File: src/rtl/alu_pkg.sv
// Shared opcodes, issue-stage FSM states and the divide-by-zero predicate.
package alu_pkg;

  localparam logic [3:0] ALU_ADD  = 4'b0000;
  localparam logic [3:0] ALU_SUB  = 4'b0001;
  localparam logic [3:0] ALU_MUL  = 4'b0010;
  localparam logic [3:0] ALU_DIV  = 4'b0011;
  localparam logic [3:0] ALU_MOD  = 4'b0100;
  localparam logic [3:0] ALU_AND  = 4'b0101;
  localparam logic [3:0] ALU_OR   = 4'b0110;
  localparam logic [3:0] ALU_XOR  = 4'b0111;
  localparam logic [3:0] ALU_NOR  = 4'b1000;
  localparam logic [3:0] ALU_NAND = 4'b1001;
  localparam logic [3:0] ALU_XNOR = 4'b1010;
  localparam logic [3:0] ALU_SLT  = 4'b1011;
  localparam logic [3:0] ALU_SLTU = 4'b1100;
  localparam logic [3:0] ALU_SHL  = 4'b1101;
  localparam logic [3:0] ALU_SHR  = 4'b1110;
  localparam logic [3:0] ALU_ASR  = 4'b1111;

  // Widest operand the zero check supports; callers zero-extend into it.
  localparam int unsigned DIV_CHK_W = 64;

  typedef enum logic [1:0] {
    S_IDLE  = 2'd0,
    S_SETUP = 2'd1,
    S_FIRE  = 2'd2,
    S_RESP  = 2'd3
  } state_e;

  // True when the command would divide or take a modulo by zero.
  function automatic logic is_div_zero(input logic [3:0] op, input logic [DIV_CHK_W-1:0] b);
    return ((op == ALU_DIV) || (op == ALU_MOD)) && (b == '0);
  endfunction

endpackage

File: src/rtl/cmd_fifo.sv
// Synchronous command FIFO; head is visible combinationally, no write-through bypass.
module cmd_fifo #(
  parameter int unsigned DW    = 8,
  parameter int unsigned DEPTH = 4,
  localparam int unsigned AW   = $clog2(DEPTH),
  localparam int unsigned CW   = AW + 1
) (
  input  logic          clk,
  input  logic          rst,
  input  logic          push,
  input  logic          pop,
  input  logic [DW-1:0] wdata,
  output logic [DW-1:0] rdata,
  output logic          full,
  output logic          empty,
  output logic [CW-1:0] count
);

  logic [DW-1:0] mem_q [DEPTH];
  logic [AW-1:0] wr_ptr_q, wr_ptr_d;
  logic [AW-1:0] rd_ptr_q, rd_ptr_d;
  logic [CW-1:0] count_q, count_d;
  logic          do_push, do_pop;

  assign full  = (count_q == CW'(DEPTH));
  assign empty = (count_q == '0);
  assign count = count_q;
  assign rdata = mem_q[rd_ptr_q];

  // Pointer and occupancy update; pointers wrap because DEPTH is a power of two.
  always_comb begin
    do_push  = push && !full;
    do_pop   = pop && !empty;
    wr_ptr_d = wr_ptr_q + AW'(do_push);
    rd_ptr_d = rd_ptr_q + AW'(do_pop);
    count_d  = count_q + CW'(do_push) - CW'(do_pop);
  end

  // Control registers with synchronous flush.
  always_ff @(posedge clk) begin
    if (rst) begin
      wr_ptr_q <= '0;
      rd_ptr_q <= '0;
      count_q  <= '0;
    end else begin
      wr_ptr_q <= wr_ptr_d;
      rd_ptr_q <= rd_ptr_d;
      count_q  <= count_d;
    end
  end

  // Storage array; contents are don't-care once flushed.
  always_ff @(posedge clk) begin
    if (do_push) mem_q[wr_ptr_q] <= wdata;
  end

endmodule

File: src/rtl/alu_issue_ctrl.sv
// Issue stage in front of the combinational ALU: queue, opcode-toggle issue, response hold.
module alu_issue_ctrl
  import alu_pkg::*;
#(
  parameter int unsigned W     = 32,
  parameter int unsigned DEPTH = 4,
  parameter int unsigned TAGW  = 4
) (
  input  logic                clk,
  input  logic                rst,
  input  logic                in_valid,
  output logic                in_ready,
  input  logic [3:0]          in_ctrl,
  input  logic [W-1:0]        in_a,
  input  logic [W-1:0]        in_b,
  input  logic [W-1:0]        in_c,
  input  logic [TAGW-1:0]     in_tag,
  output logic                out_valid,
  input  logic                out_ready,
  output logic signed [W-1:0] out_d,
  output logic [TAGW-1:0]     out_tag,
  output logic                out_err,
  output logic [3:0]          alu_ctrl,
  output logic [W-1:0]        alu_a,
  output logic [W-1:0]        alu_b,
  output logic [W-1:0]        alu_c,
  input  logic signed [W-1:0] alu_d,
  output logic                busy
);

  localparam int unsigned PW = 4 + 3 * W + TAGW;
  localparam int unsigned CW = $clog2(DEPTH) + 1;

  logic [PW-1:0]   fifo_rdata;
  logic            fifo_full, fifo_empty, fifo_pop;
  logic [CW-1:0]   fifo_count;
  logic [3:0]      h_op;
  logic [W-1:0]    h_a, h_b, h_c;
  logic [TAGW-1:0] h_tag;
  logic            issue;

  state_e                state_q, state_d;
  logic                  out_valid_q, out_valid_d;
  logic signed [W-1:0]   out_d_q, out_d_d;
  logic [TAGW-1:0]       out_tag_q, out_tag_d;
  logic                  out_err_q, out_err_d;
  logic [3:0]            alu_ctrl_q, alu_ctrl_d;
  logic [W-1:0]          alu_a_q, alu_a_d, alu_b_q, alu_b_d, alu_c_q, alu_c_d;
  logic [3:0]            op_q, op_d;
  logic [TAGW-1:0]       tag_q, tag_d;

  cmd_fifo #(.DW(PW), .DEPTH(DEPTH)) u_fifo (
    .clk   (clk),
    .rst   (rst),
    .push  (in_valid),
    .pop   (fifo_pop),
    .wdata ({in_ctrl, in_a, in_b, in_c, in_tag}),
    .rdata (fifo_rdata),
    .full  (fifo_full),
    .empty (fifo_empty),
    .count (fifo_count)
  );

  assign {h_op, h_a, h_b, h_c, h_tag} = fifo_rdata;

  assign in_ready  = !fifo_full;
  assign busy      = (state_q != S_IDLE) || (fifo_count != '0);
  assign out_valid = out_valid_q;
  assign out_d     = out_d_q;
  assign out_tag   = out_tag_q;
  assign out_err   = out_err_q;
  assign alu_ctrl  = alu_ctrl_q;
  assign alu_a     = alu_a_q;
  assign alu_b     = alu_b_q;
  assign alu_c     = alu_c_q;

  // Next-state and output decode; a pop from IDLE or a completed RESP share one issue path.
  always_comb begin
    state_d     = state_q;
    out_valid_d = out_valid_q;
    out_d_d     = out_d_q;
    out_tag_d   = out_tag_q;
    out_err_d   = out_err_q;
    alu_ctrl_d  = alu_ctrl_q;
    alu_a_d     = alu_a_q;
    alu_b_d     = alu_b_q;
    alu_c_d     = alu_c_q;
    op_d        = op_q;
    tag_d       = tag_q;
    fifo_pop    = 1'b0;
    issue       = !fifo_empty &&
                  ((state_q == S_IDLE) || ((state_q == S_RESP) && out_ready));

    case (state_q)
      S_SETUP: begin
        alu_ctrl_d = op_q;
        state_d    = S_FIRE;
      end
      S_FIRE: begin
        out_valid_d = 1'b1;
        out_d_d     = alu_d;
        out_tag_d   = tag_q;
        out_err_d   = 1'b0;
        state_d     = S_RESP;
      end
      S_RESP: begin
        if (out_ready) begin
          out_valid_d = 1'b0;
          state_d     = S_IDLE;
        end
      end
      default: ;
    endcase

    if (issue) begin
      fifo_pop = 1'b1;
      if (is_div_zero(h_op, DIV_CHK_W'(h_b))) begin
        out_valid_d = 1'b1;
        out_d_d     = '0;
        out_err_d   = 1'b1;
        out_tag_d   = h_tag;
        state_d     = S_RESP;
      end else begin
        alu_a_d    = h_a;
        alu_b_d    = h_b;
        alu_c_d    = h_c;
        alu_ctrl_d = ~h_op;
        op_d       = h_op;
        tag_d      = h_tag;
        state_d    = S_SETUP;
      end
    end
  end

  // State and output registers with synchronous reset.
  always_ff @(posedge clk) begin
    if (rst) begin
      state_q     <= S_IDLE;
      out_valid_q <= 1'b0;
      out_d_q     <= '0;
      out_tag_q   <= '0;
      out_err_q   <= 1'b0;
      alu_ctrl_q  <= '0;
      alu_a_q     <= '0;
      alu_b_q     <= '0;
      alu_c_q     <= '0;
      op_q        <= '0;
      tag_q       <= '0;
    end else begin
      state_q     <= state_d;
      out_valid_q <= out_valid_d;
      out_d_q     <= out_d_d;
      out_tag_q   <= out_tag_d;
      out_err_q   <= out_err_d;
      alu_ctrl_q  <= alu_ctrl_d;
      alu_a_q     <= alu_a_d;
      alu_b_q     <= alu_b_d;
      alu_c_q     <= alu_c_d;
      op_q        <= op_d;
      tag_q       <= tag_d;
    end
  end

endmodule
File: config.mk
export PLATFORM = ihp-sg13g2
export DESIGN_NAME = alu_issue_ctrl
export DESIGN_NICKNAME = d
export VERILOG_FILES = /design/src/rtl/alu_pkg.sv /design/src/rtl/cmd_fifo.sv /design/src/rtl/alu_issue_ctrl.sv
export SDC_FILE = /design/constraint.sdc
export NUM_CORES = 1
export LEC_CHECK = 0
export ABC_AREA = 1
export BUFFER_PORTS_ARGS = -buffer_cell sg13g2_buf_2
export CAP_MARGIN = 20
export CORE_MARGIN = 35
export CORE_UTILIZATION = 35
export CTS_CLUSTER_SIZE = 8
export DETAILED_ROUTE_END_ITERATION = 6
export HOLD_SLACK_MARGIN = 0.15
export MAX_ROUTING_LAYER = Metal4
export SYNTH_ARGS = -nofsm -noshare
export SYNTH_HDL_FRONTEND = slang
export SYNTH_HIERARCHICAL = 1
export SYNTH_SLANG_ARGS = --single-unit
File: constraint.sdc
create_clock -name clk -period 2.6 [get_ports clk]
set_clock_uncertainty 0.15 [all_clocks]
set_input_delay 0.78 -clock clk [delete_from_list [all_inputs] [get_ports clk]]
set_output_delay 0.78 -clock clk [all_outputs]
set_load 0.01 [all_outputs]
==> reports/results.tsv, run 1 <==
metric	value	unit
H-Tree Depth	4	
sw frac	24.4	%
layout cell share with drive strength beyond 1	10.9	%
Die H	438	µm
Setup CP Type	reg2reg	
highest-count cells in the layout ignoring fill and taps	717 x nand2_1, 571 x tiehi, 570 x dfrbpq_1	
Layout fillers	7795	
failing checks	fanout limit	
Final Hold Viols	0	
DR iter-0 viols	932	
die area	0.192	mm²
worst skew pair latency	0.34	ns
synth unique cells	27	
Antenna diodes	0	
vias in the first global route	23900	
CP Capture Type	flop	
commonest non-fill, non-tap cell in the layout	nand2_1	
clock net sink count	571	
die span in x	438	µm
Clock power frac	22.4	%
nets	4360	
Startpoint Class	flop	
share of power burned in registers	50.0	%
Final setup viols	0	
cells on worst reg2reg path	12	
area of the multi-input gates	0.0153	mm²
max-fanout violation count	1	
min Tclk post-route	2.35	ns
slowest stage cell, crit path	dfrbpq_2	
Final Wtd Congestion	0.677	
HPWL after DPL	80200	µm
pwr/cell area	575	mW/mm²
Slew Limit Fails	0	
Clock transition at path regs	0.02	ns
Most common cell on crit path	buf_1	
first-pass GRT wire length	165000	µm
Overall Power	36.6	mW
Hold Crit Class	reg2reg	
synthesized area	0.0474	mm²
number of nets with antenna violations after routing	0	
placed inst area	0.0540	mm²
num rows	96	
post-synthesis compound-gate area fraction	19.1	%
Yosys reg bits	571	
Vias per Instance	5.30	
critical path cell sequence	buf_1 > buf_1 > buf_2 > buf_1 > buf_1 > buf_1 > buf_1 > buf_1 > a21oi_1 > a22oi_1 > o21ai_1 > a21oi_1	
Tot GR Track Use	9.94	%
crit share post-route	90.4	%
drc violations	0	
port bufs	279	
post-synthesis xor/xnor area fraction	0.0613	%
Crit path arrival time	2.41	ns
Syn Area/Cell	16.9	µm²
outcome	finished, violations left	
Pre-antenna DRT Iters	5	
combinational power share	27.6	%
Cell Int Power	27.7	mW
peak per-stage delay on the critical path	0.23	ns
TritonCTS clock tree	built	
TritonCTS Buffers	89	
Area Overhead vs Synth	34.5	%
effective utilization at floorplan	35.5	%
CP max FO	8	
clock root cell	buf_16	
TNS Setup	0	ns
P_sw	8.94	mW
largest family of logic cells by synthesized area	compound AO/OA/AOI/OAI gates	
post-synthesis simple-gate area fraction	13.1	%
Slew HR	84.3	%
worst slew pin tran	0.394	ns
routed wire length	108000	µm
Longest Clk Path Bufs	3	
Worst IR Drop VDD	0.0135	V
tap cells	0	
area of the core	0.133	mm²
MaxCap Viol Count	0	
mux contribution to synthesized area	0	%
fmax	425	MHz
RSZ-0062 raised after global routing	false	
pin count of the biggest net entering global routing	17	
post-layout instance area	0.0637	mm²
hold depth	2	
wire per inst	25.4	µm
critical path required time	2.66	ns
LEAKAGE	4770	nW
Post-Synthesis Cells	2810	
gr ovfl total	0	
initial antenna violation count	0	
Seq. cell area	0.0280	mm²
top-level port count	280	
DR vias	22400	
sequential area share after synthesis	59.1	%
Warnings, synthesis	4	
==> timing repair <==
action / CTS / global route
pin swaps: 2 / 3
gates resized for setup: 1 / 9
endpoints found under the hold margin: 313 / 0
hold buffers: 313 / 0
setup buffers: 2 / 7
endpoints found under the setup margin: 25 / 117
==> worst paths after layout <==
path | startpoint | end | slack (ns)
worst max-delay path | u_fifo/rd_ptr_q[0] | alu_a[13] | 0.25
worst min-delay path | alu_c[30] | alu_c[30] | 0.14
worst max register to register | u_fifo/rd_ptr_q[0] | alu_a[13] | 0.25
worst min register to register | alu_c[30] | alu_c[30] | 0.14
==> stage by stage <==
step | util, % | cells | worst slack [ns] | hold WS [ns]
finish | 47.7 | 4227 | 0.250 | 0.144
global route | 47.7 | 4227 | 0.0159 | 0.158
CTS | 47.7 | 4220 | 0.0272 | 0.150
detailed placement | 40.5 | 3807 | -0.0682 | 0.128
global placement | 40.5 | 3807 | -0.0319 | 0.126
floorplan | - | 3379 | 0.604 | 0.116
==> synth_stat cells <==
| cell | n | area (µm²) |
|---|---|---|
| a21oi_1 | 348 | 3160 |
| nor2_2 | 5 | 54.4 |
| a22oi_1 | 104 | 1130 |
| inv_2 | 2 | 14.5 |
| a221oi_1 | 1 | 14.5 |
| dfrbpq_1 | 571 | 28000 |
| nor3_2 | 1 | 16.3 |
| inv_1 | 224 | 1220 |
| xnor2_1 | 1 | 14.5 |
| xor2_1 | 1 | 14.5 |
| nor3_1 | 8 | 72.6 |
| nand2_1 | 717 | 5200 |
| tiehi | 2 | 14.5 |
| buf_4 | 19 | 276 |
| nor2_1 | 39 | 283 |
| nor2b_1 | 19 | 172 |
| buf_16 | 12 | 544 |
| nor2b_2 | 3 | 38.1 |
| buf_8 | 41 | 967 |
| and2_1 | 2 | 18.1 |
| nand4_1 | 5 | 54.4 |
| nand2b_1 | 4 | 36.3 |
| nand2_2 | 14 | 152 |
| o21ai_1 | 521 | 4730 |
| buf_1 | 67 | 486 |
| buf_2 | 70 | 635 |
| nand3_1 | 9 | 81.6 |
==> layer usage <==
metal   wire length, µm  global-route usage (%)  up-vias
Metal5                0                       -        -
Metal4             1530                 0.00217        0
Metal3            50500                    12.4      262
Metal2            55500                    16.9    10100
Metal1                -                       -    12000
==> cell families after synthesis <==
group / count (synthesis)
compound gates: 974
simple gates: 826
flops: 571
buf+inv: 435
xor+xnor: 2
other cells: 2
==> state kept, by name, summed over array words and instances, names as in the netlist <==
name	flops
alu_ctrl	4
u_fifo/count	3
u_fifo/rd_ptr_q	2
state_q	2
out_d	32
alu_b	32
op_q	4
u_fifo/wr_ptr_q	2
out_valid	1
u_fifo/mem_q	416
out_err	1
alu_c	32
out_tag	4
alu_a	32
tag_q	4
==> worst max-delay path, delay by kind of cell (launching register included) <==
kind | cells | cell delay (ns)
compound gates | 4 | 0.39
buf+inv | 8 | 1.47
flops | 1 | 0.23
==> power by group through the flow <==
stage / Sequential [mW] / Combinational [mW] / Clock [mW]
final: 18.3 / 10.1 / 8.22
after global routing: 18.6 / 11.3 / 8.64
after CTS: 18.3 / 10.1 / 8.31
after detailed placement: 18.5 / 7.47 / 0
after global placement: 18.4 / 7.32 / 0
after floorplan: 18.2 / 5.60 / 0
==> final cells by class <==
| type | count | share of cell area, % |
|---|---|---|
| inverter | 226 | 1.94 |
| clock buffer | 98 | 6.98 |
| sequential | 571 | 43.9 |
| multi-input combinational | 1802 | 23.9 |
| timing repair buffer | 959 | 16.7 |
| tie | 571 | 6.51 |
Note: power is estimated with default switching activity, not from simulation.
==> inputs of run 2 (changes only) <==
- SYNTH_HIERARCHICAL: 1 -> not set
==> run 2 against run 1 <==
The flow still finishes with violations (fanout limit). Maximum frequency grew 1.9%. Via count is 2.0% lower. Sequential share of layout area is 0.26 points higher. Non-clock buffer count shrank 112. Combinational power rose by 9.9%. Final cell count is 0.40% lower. Worst setup slack improved by 0.043 ns. Area after synthesis up 2.1%. Synthesized cell count grew 3.4%. Final area fell by 0.58%. Clock-buffer cell count unchanged. Register-to-register slack better by 0.04 ns. Critical endpoint is now out_d[17]. Largest cell class unchanged. Largest power group unchanged.
==> reports/results.tsv, run 2 <==
metric	value	unit	change
outcome	finished, violations left		
failing checks	fanout limit		
max-fanout violation count	1		unchanged
TritonCTS Buffers	89		unchanged
Tot GR Track Use	9.64	%	-0.31 points
nets	4342		-0.41%
routed wire length	107000	µm	-0.20%
Slew HR	88.6	%	+4.3 points
Pre-antenna DRT Iters	5		unchanged
Post-Synthesis Cells	2905		+3.4%
Startpoint Class	flop		
hold depth	2		unchanged
pin count of the biggest net entering global routing	17		unchanged
num rows	97		+1.0%
Hold Crit Class	reg2reg		
Yosys top cell by area	dfrbpq_1		
MaxCap Viol Count	0		unchanged
highest-count cells in the layout ignoring fill and taps	638 x nand2_1, 571 x tiehi, 569 x dfrbpq_1		
main flop type after synthesis	dfrbpq_1		
wire per inst	25.5	µm	+0.20%
crit share post-route	88.7	%	-1.6 points
Largest Register	u_fifo.mem_q		
HPWL after DPL	82400	µm	+2.7%
Die H	442	µm	+0.87%
Syn Area/Cell	16.6	µm²	-1.3%
worst skew pair latency	0.34	ns	about the same
Final Hold Viols	0		unchanged
CP Capture Type	flop		
Overall Power	37.7	mW	+2.9%
H-Tree Depth	4		unchanged
Fin Hold WS	0.143	ns	-0.00126 ns
gr ovfl total	0		unchanged
port bufs	279		unchanged
worst slew pin tran	0.286	ns	-0.109 ns
drc violations	0		unchanged
Layout fillers	8000		+2.6%
Worst IR Drop VDD	0.0395	V	+190%
TritonCTS clock tree	built		
post-synth top area share	57.8	%	-1.2 points
Area Overhead vs Synth	31.0	%	
critical path required time	2.67	ns	about the same
Yosys reg bits	571		unchanged
Vias per Instance	5.22		-1.6%
sequential area share after synthesis	57.8	%	-1.2 points
die span in x	442	µm	+0.87%
layout cell share with drive strength beyond 1	12.4	%	+1.5 points
effective utilization at floorplan	35.5	%	about the same
DR iter-0 viols	815		-13%
TNS Setup	0	ns	unchanged
commonest non-fill, non-tap cell in the layout	nand2_1		
Area contributors post-synth	dfrbpq_1 58%, nand2_1 9.6%, o21ai_1 7.3%		
max reg flops	416		unchanged
synthesized area	0.0484	mm²	+2.1%
Clock transition at path regs	0.02	ns	about the same
pwr/cell area	595	mW/mm²	+3.5%
vias in the first global route	23100		-3.4%
tap cells	0		unchanged
number of nets with antenna violations after routing	0		unchanged
Setup CP Type	reg2reg		
min Tclk post-route	2.31	ns	-0.0429 ns
final core utilization	46.5	%	-1.3 points
Final setup viols	0		unchanged
worst setup margin	0.293	ns	+0.0429 ns
area of the core	0.136	mm²	+2.1%
fmax	433	MHz	+1.9%
clock net sink count	571		unchanged
most frequent cells after synthesis	638 x nand2_1, 571 x dfrbpq_1, 388 x o21ai_1		
top-level port count	280		unchanged
CP max FO	8		unchanged
clock root cell	buf_16		
DR vias	22000		-2.0%
cells on worst reg2reg path	16		+4
Longest Clk Path Bufs	3		unchanged
pre-CTS setup slack	0.0935	ns	+0.162 ns
Final Wtd Congestion	0.673		-0.71%
initial antenna violation count	1		+1
synth unique cells	31		+15%
Slew Limit Fails	0		unchanged
LEAKAGE	4960	nW	+4.0%
most frequent cell after synthesis	nand2_1		
Crit path arrival time	2.37	ns	-0.04 ns
Warnings, synthesis	1		-3
die area	0.195	mm²	+1.7%
first-pass GRT wire length	162000	µm	-1.7%
[run 2: cell types whose count changed after synthesis, moves of 34 or more]
| cell | change |
|---|---|
| a21oi_1 | -67 |
| a21oi_2 | +40 |
| a22oi_1 | -71 |
| buf_1 | +60 |
| buf_2 | -41 |
| inv_1 | -34 |
| mux2_1 | +64 |
| nand2_1 | -79 |
| nand3_1 | +77 |
| nor2_1 | +269 |
| o21ai_1 | -133 |
[run 2: worst max-delay path, stage by stage, from the launching register on]
cell      delay, ns
dfrbpq_2       0.27
inv_16         0.05
buf_2          0.12
buf_1          0.18
nand2_1        0.06
nand3_1        0.08
nand2_1        0.14
nand2_2        0.12
nor2_1         0.08
nand2_1        0.06
nor2_1         0.07
nand2_1        0.09
nor2b_2        0.17
nand2_2        0.15
nand2_2        0.13
buf_1          0.19
a21oi_1        0.06
[run 2: what timing repair did]
item                                   CTS  global route
setup endpoints to repair                0            84
gates resized for setup                  0             2
endpoints found under the hold margin  210             0
hold buffers                           210             0
setup buffers                            0             0
[run 2: routing by layer]
layer	up-vias	track usage, %	share of wire [%]	wire [µm]
Metal1	12000	-	-	-
Metal2	9753	16.3	52	55900
Metal3	220	11.9	46	49600
Metal4	0	0.131	1.7	1870
Metal5	-	-	0	0
[run 2: kinds of logic after synthesis]
family,Yosys count,share of synthesized area [%]
xor gates and xnor gates,3,0.0901
DFF,571,57.8
other,1,0.0150
muxes,64,2.40
AOI/OAI and AO/OA,743,14.5
buffers and inverters,405,7.61
and+or+nand+nor,1118,17.5
[run 2: report_power, final]
part / total (mW) / internal, mW / switching, mW
Clock: 8.21 / 5.47 / 2.74
Sequential: 18.4 / 17.2 / 1.21
Combinational: 11.1 / 5.21 / 5.86
Total: 37.7 / 27.9 / 9.81
[run 2: worst paths after layout]
path                                             to                start  slack [ns]
worst min-delay path            u_fifo.mem_q[1][31]  u_fifo.mem_q[1][31]        0.14
worst min register to register  u_fifo.mem_q[1][31]  u_fifo.mem_q[1][31]        0.14
worst max-delay path                      out_d[17]   u_fifo.rd_ptr_q[0]        0.29
worst max register to register            out_d[17]   u_fifo.rd_ptr_q[0]        0.29
[run 2: cell type report]
class	instances	area [µm²]	share of cell area, %
Antenna cell	1	5.44	0.00860
Tie cell	571	4140	6.54
Multi-Input combinational cell	1928	16700	26.4
Timing Repair Buffer	847	8960	14.1
Sequential cell	571	28000	44.2
Clock buffer	98	4450	7.02
Inverter	194	1100	1.74
[run 2: through the flow]
step / cells / area (µm²)
after floorplan: 3475 / 52500
after global placement: 3901 / 55400
after detailed placement: 3901 / 55400
after CTS: 4209 / 63300
after global routing: 4210 / 63300
final: 4210 / 63300
==> inputs of run 3 (changes only) <==
- CORE_UTILIZATION: 35 -> 42
==> run 3 against run 2 <==
The flow still finishes with violations (fanout limit). Via count is 0.14% lower. Register-to-register slack worse by 0.06 ns. Maximum frequency is 2.6% lower. Clock-buffer cell count stayed put. Worst setup slack worse by 0.063 ns. Highest routed layer unchanged.
==> reports/results.tsv, run 3 (synthesized netlist as in run 2, its figures left out) <==
metric	value	unit	change
clock net sink count	571		unchanged
Slew Limit Fails	0		unchanged
Area Overhead vs Synth	30.1	%	
effective utilization at floorplan	42.4	%	+6.9 points
number of nets with antenna violations after routing	0		unchanged
failing checks	fanout limit		
Overall Power	37.6	mW	-0.15%
WP buf/inv	8		+4
critical path required time	2.68	ns	about the same
layout cell share with drive strength beyond 1	12.2	%	-0.21 points
sw frac	26.1	%	+0.11 points
commonest non-fill, non-tap cell in the layout	nand2_1		
fmax	422	MHz	-2.6%
Slew HR	85.4	%	-3.2 points
Seq. cell area	0.0280	mm²	about the same
worst slew pin tran	0.366	ns	+0.0803 ns
Cell Int Power	27.8	mW	-0.29%
crit share post-route	91.2	%	+2.4 points
Final Wtd Congestion	0.677		+0.71%
placed insts	3896		-0.13%
Antenna diodes	0		-1
wire per inst	25.2	µm	-1.1%
Clock power frac	21.8	%	about the same
critical path cell sequence	buf_4 > buf_2 > buf_1 > buf_1 > nand2_1 > nand3_1 > nand2_2 > nand2_1 > nor2_2 > nand2_1 > nor2_1 > nand3_1 > nand2_2 > buf_8 > buf_1 > buf_1 > buf_1 > nor2_1 > a21oi_1 > nor2_1		
HPWL after DPL	80600	µm	-2.2%
TritonCTS clock tree	built		
Final Hold Viols	0		unchanged
vias in the first global route	23200		+0.56%
Hold Crit Class	reg2reg		
drc violations	0		unchanged
outcome	finished, violations left		
area of the multi-input gates	0.0167	mm²	unchanged
Vias per Instance	5.24		+0.50%
Metal2 Wirelength	54300	µm	-2.9%
critical path's top delay family	buffers and inverters		
initial antenna violation count	0		-1
pin count of the biggest net entering global routing	17		unchanged
routed wire length	105000	µm	-1.8%
Clock transition at path regs	0.02	ns	about the same
die span in x	409	µm	-7.3%
LEAKAGE	3600	nW	-27%
pwr/cell area	598	mW/mm²	+0.51%
Final setup viols	0		unchanged
clock root cell	buf_16		
CP Capture Type	flop		
TritonCTS Buffers	89		unchanged
placed inst area	0.0554	mm²	-0.12%
highest-count cells in the layout ignoring fill and taps	638 x nand2_1, 571 x dfrbpq_1, 571 x tiehi		
num rows	89		-8.2%
Metal4 routed WL	1280	µm	-32%
DR iter-0 viols	911		+12%
Startpoint Class	flop		
top-level port count	280		unchanged
H-Tree Depth	4		unchanged
min Tclk post-route	2.37	ns	+0.0627 ns
max-fanout violation count	1		unchanged
max reg flops	416		unchanged
die area	0.168	mm²	-14%
combinational power share	29.3	%	about the same
CP max FO	8		unchanged
slowest stage cell, crit path	dfrbpq_1		
Crit path arrival time	2.45	ns	+0.08 ns
peak per-stage delay on the critical path	0.26	ns	about the same
pre-CTS setup slack	0.0650	ns	-0.0285 ns
worst skew pair latency	0.35	ns	about the same
Most common cell on crit path	buf_1		
Layout fillers	6263		-22%
share of power burned in registers	49.0	%	+0.2 points
Die H	409	µm	-7.3%
final instance count without filler cells	4183		-0.64%
RSZ-0062 raised after global routing	false		
routing usage on Metal3	14.0	%	+2.1 points
Metal3 WL	49900	µm	+0.64%
DR vias	21900		-0.14%
nets	4316		-0.60%
worst setup margin	0.230	ns	-0.0627 ns
Fin Hold WS	0.142	ns	-0.000906 ns
final core utilization	55.2	%	+8.7 points
layer carrying the most global-route usage	Metal2		
Tot GR Track Use	11.1	%	+1.5 points
area of the core	0.114	mm²	-16%
MaxCap Viol Count	0		unchanged
Metal4 GRT Util	0.0274	%	-0.10 points
Largest Register	u_fifo.mem_q		
Setup CP Type	reg2reg		
Longest Clk Path Bufs	3		unchanged
gr ovfl total	0		unchanged
P_sw	9.83	mW	+0.26%
Worst IR Drop VDD	0.0192	V	-51%
TNS Setup	0	ns	unchanged
Metal2 Use GR	18.7	%	+2.4 points
post-layout instance area	0.0629	mm²	-0.65%
first-pass GRT wire length	160000	µm	-1.2%
tap cells	0		unchanged
port bufs	279		unchanged
Pre-antenna DRT Iters	4		-1
## run 3: cell types whose count changed in the layout (fill, tap and decap cells not counted), sizes merged
cell,before,now
dlygate4sd3,210,188
buf,735,731
antennanp,1,0
## run 3: power by group through the flow
stage / clock network [mW] / registers, mW / logic (mW)
detailed placement: 0 / 18.6 / 9.38
CTS: 8.29 / 18.4 / 11.0
global route: 8.62 / 18.7 / 12.3
floorplan: 0 / 18.3 / 6.77
global placement: 0 / 18.5 / 9.21
finish: 8.19 / 18.4 / 11.0
## run 3: repair_timing
action                     in CTS  in global routing
hold buffers                  188                  0
setup buffers                   0                  1
resized for setup               0                  0
hold endpoints to repair      188                  0
setup endpoints to repair       0                 50
## run 3: final cells by class
cell class | instances | area share [%]
Clock buffer | 98 | 7.07
Sequential cell | 571 | 44.5
Timing Repair Buffer | 821 | 13.6
Multi-Input combinational cell | 1928 | 26.5
Inverter | 194 | 1.75
Tie cell | 571 | 6.59
## run 3: routing by layer
metal	up-vias	share of wire [%]
Metal5	-	0
Metal1	11900	-
Metal4	0	1.2
Metal3	215	47
Metal2	9808	51
## run 3: path summary, 6_finish.rpt
check | slack [ns] | depth (start not counted) | endpoint | from
max reg2reg | 0.23 | 20 | alu_c[24] | u_fifo.rd_ptr_q[0]
max | 0.23 | 20 | alu_c[24] | u_fifo.rd_ptr_q[0]
min reg2reg | 0.14 | 2 | u_fifo.mem_q[0][103] | u_fifo.mem_q[0][103]
min | 0.14 | 2 | u_fifo.mem_q[0][103] | u_fifo.mem_q[0][103]
## run 3: worst register-to-register path: cells and delay by family, from the launching register on
family                 cells  stage delay [ns]
buffers and inverters      8             1.04
AOI/OAI and AO/OA          1             0.08
DFF                        1             0.26
and+or+nand+nor           11             0.73
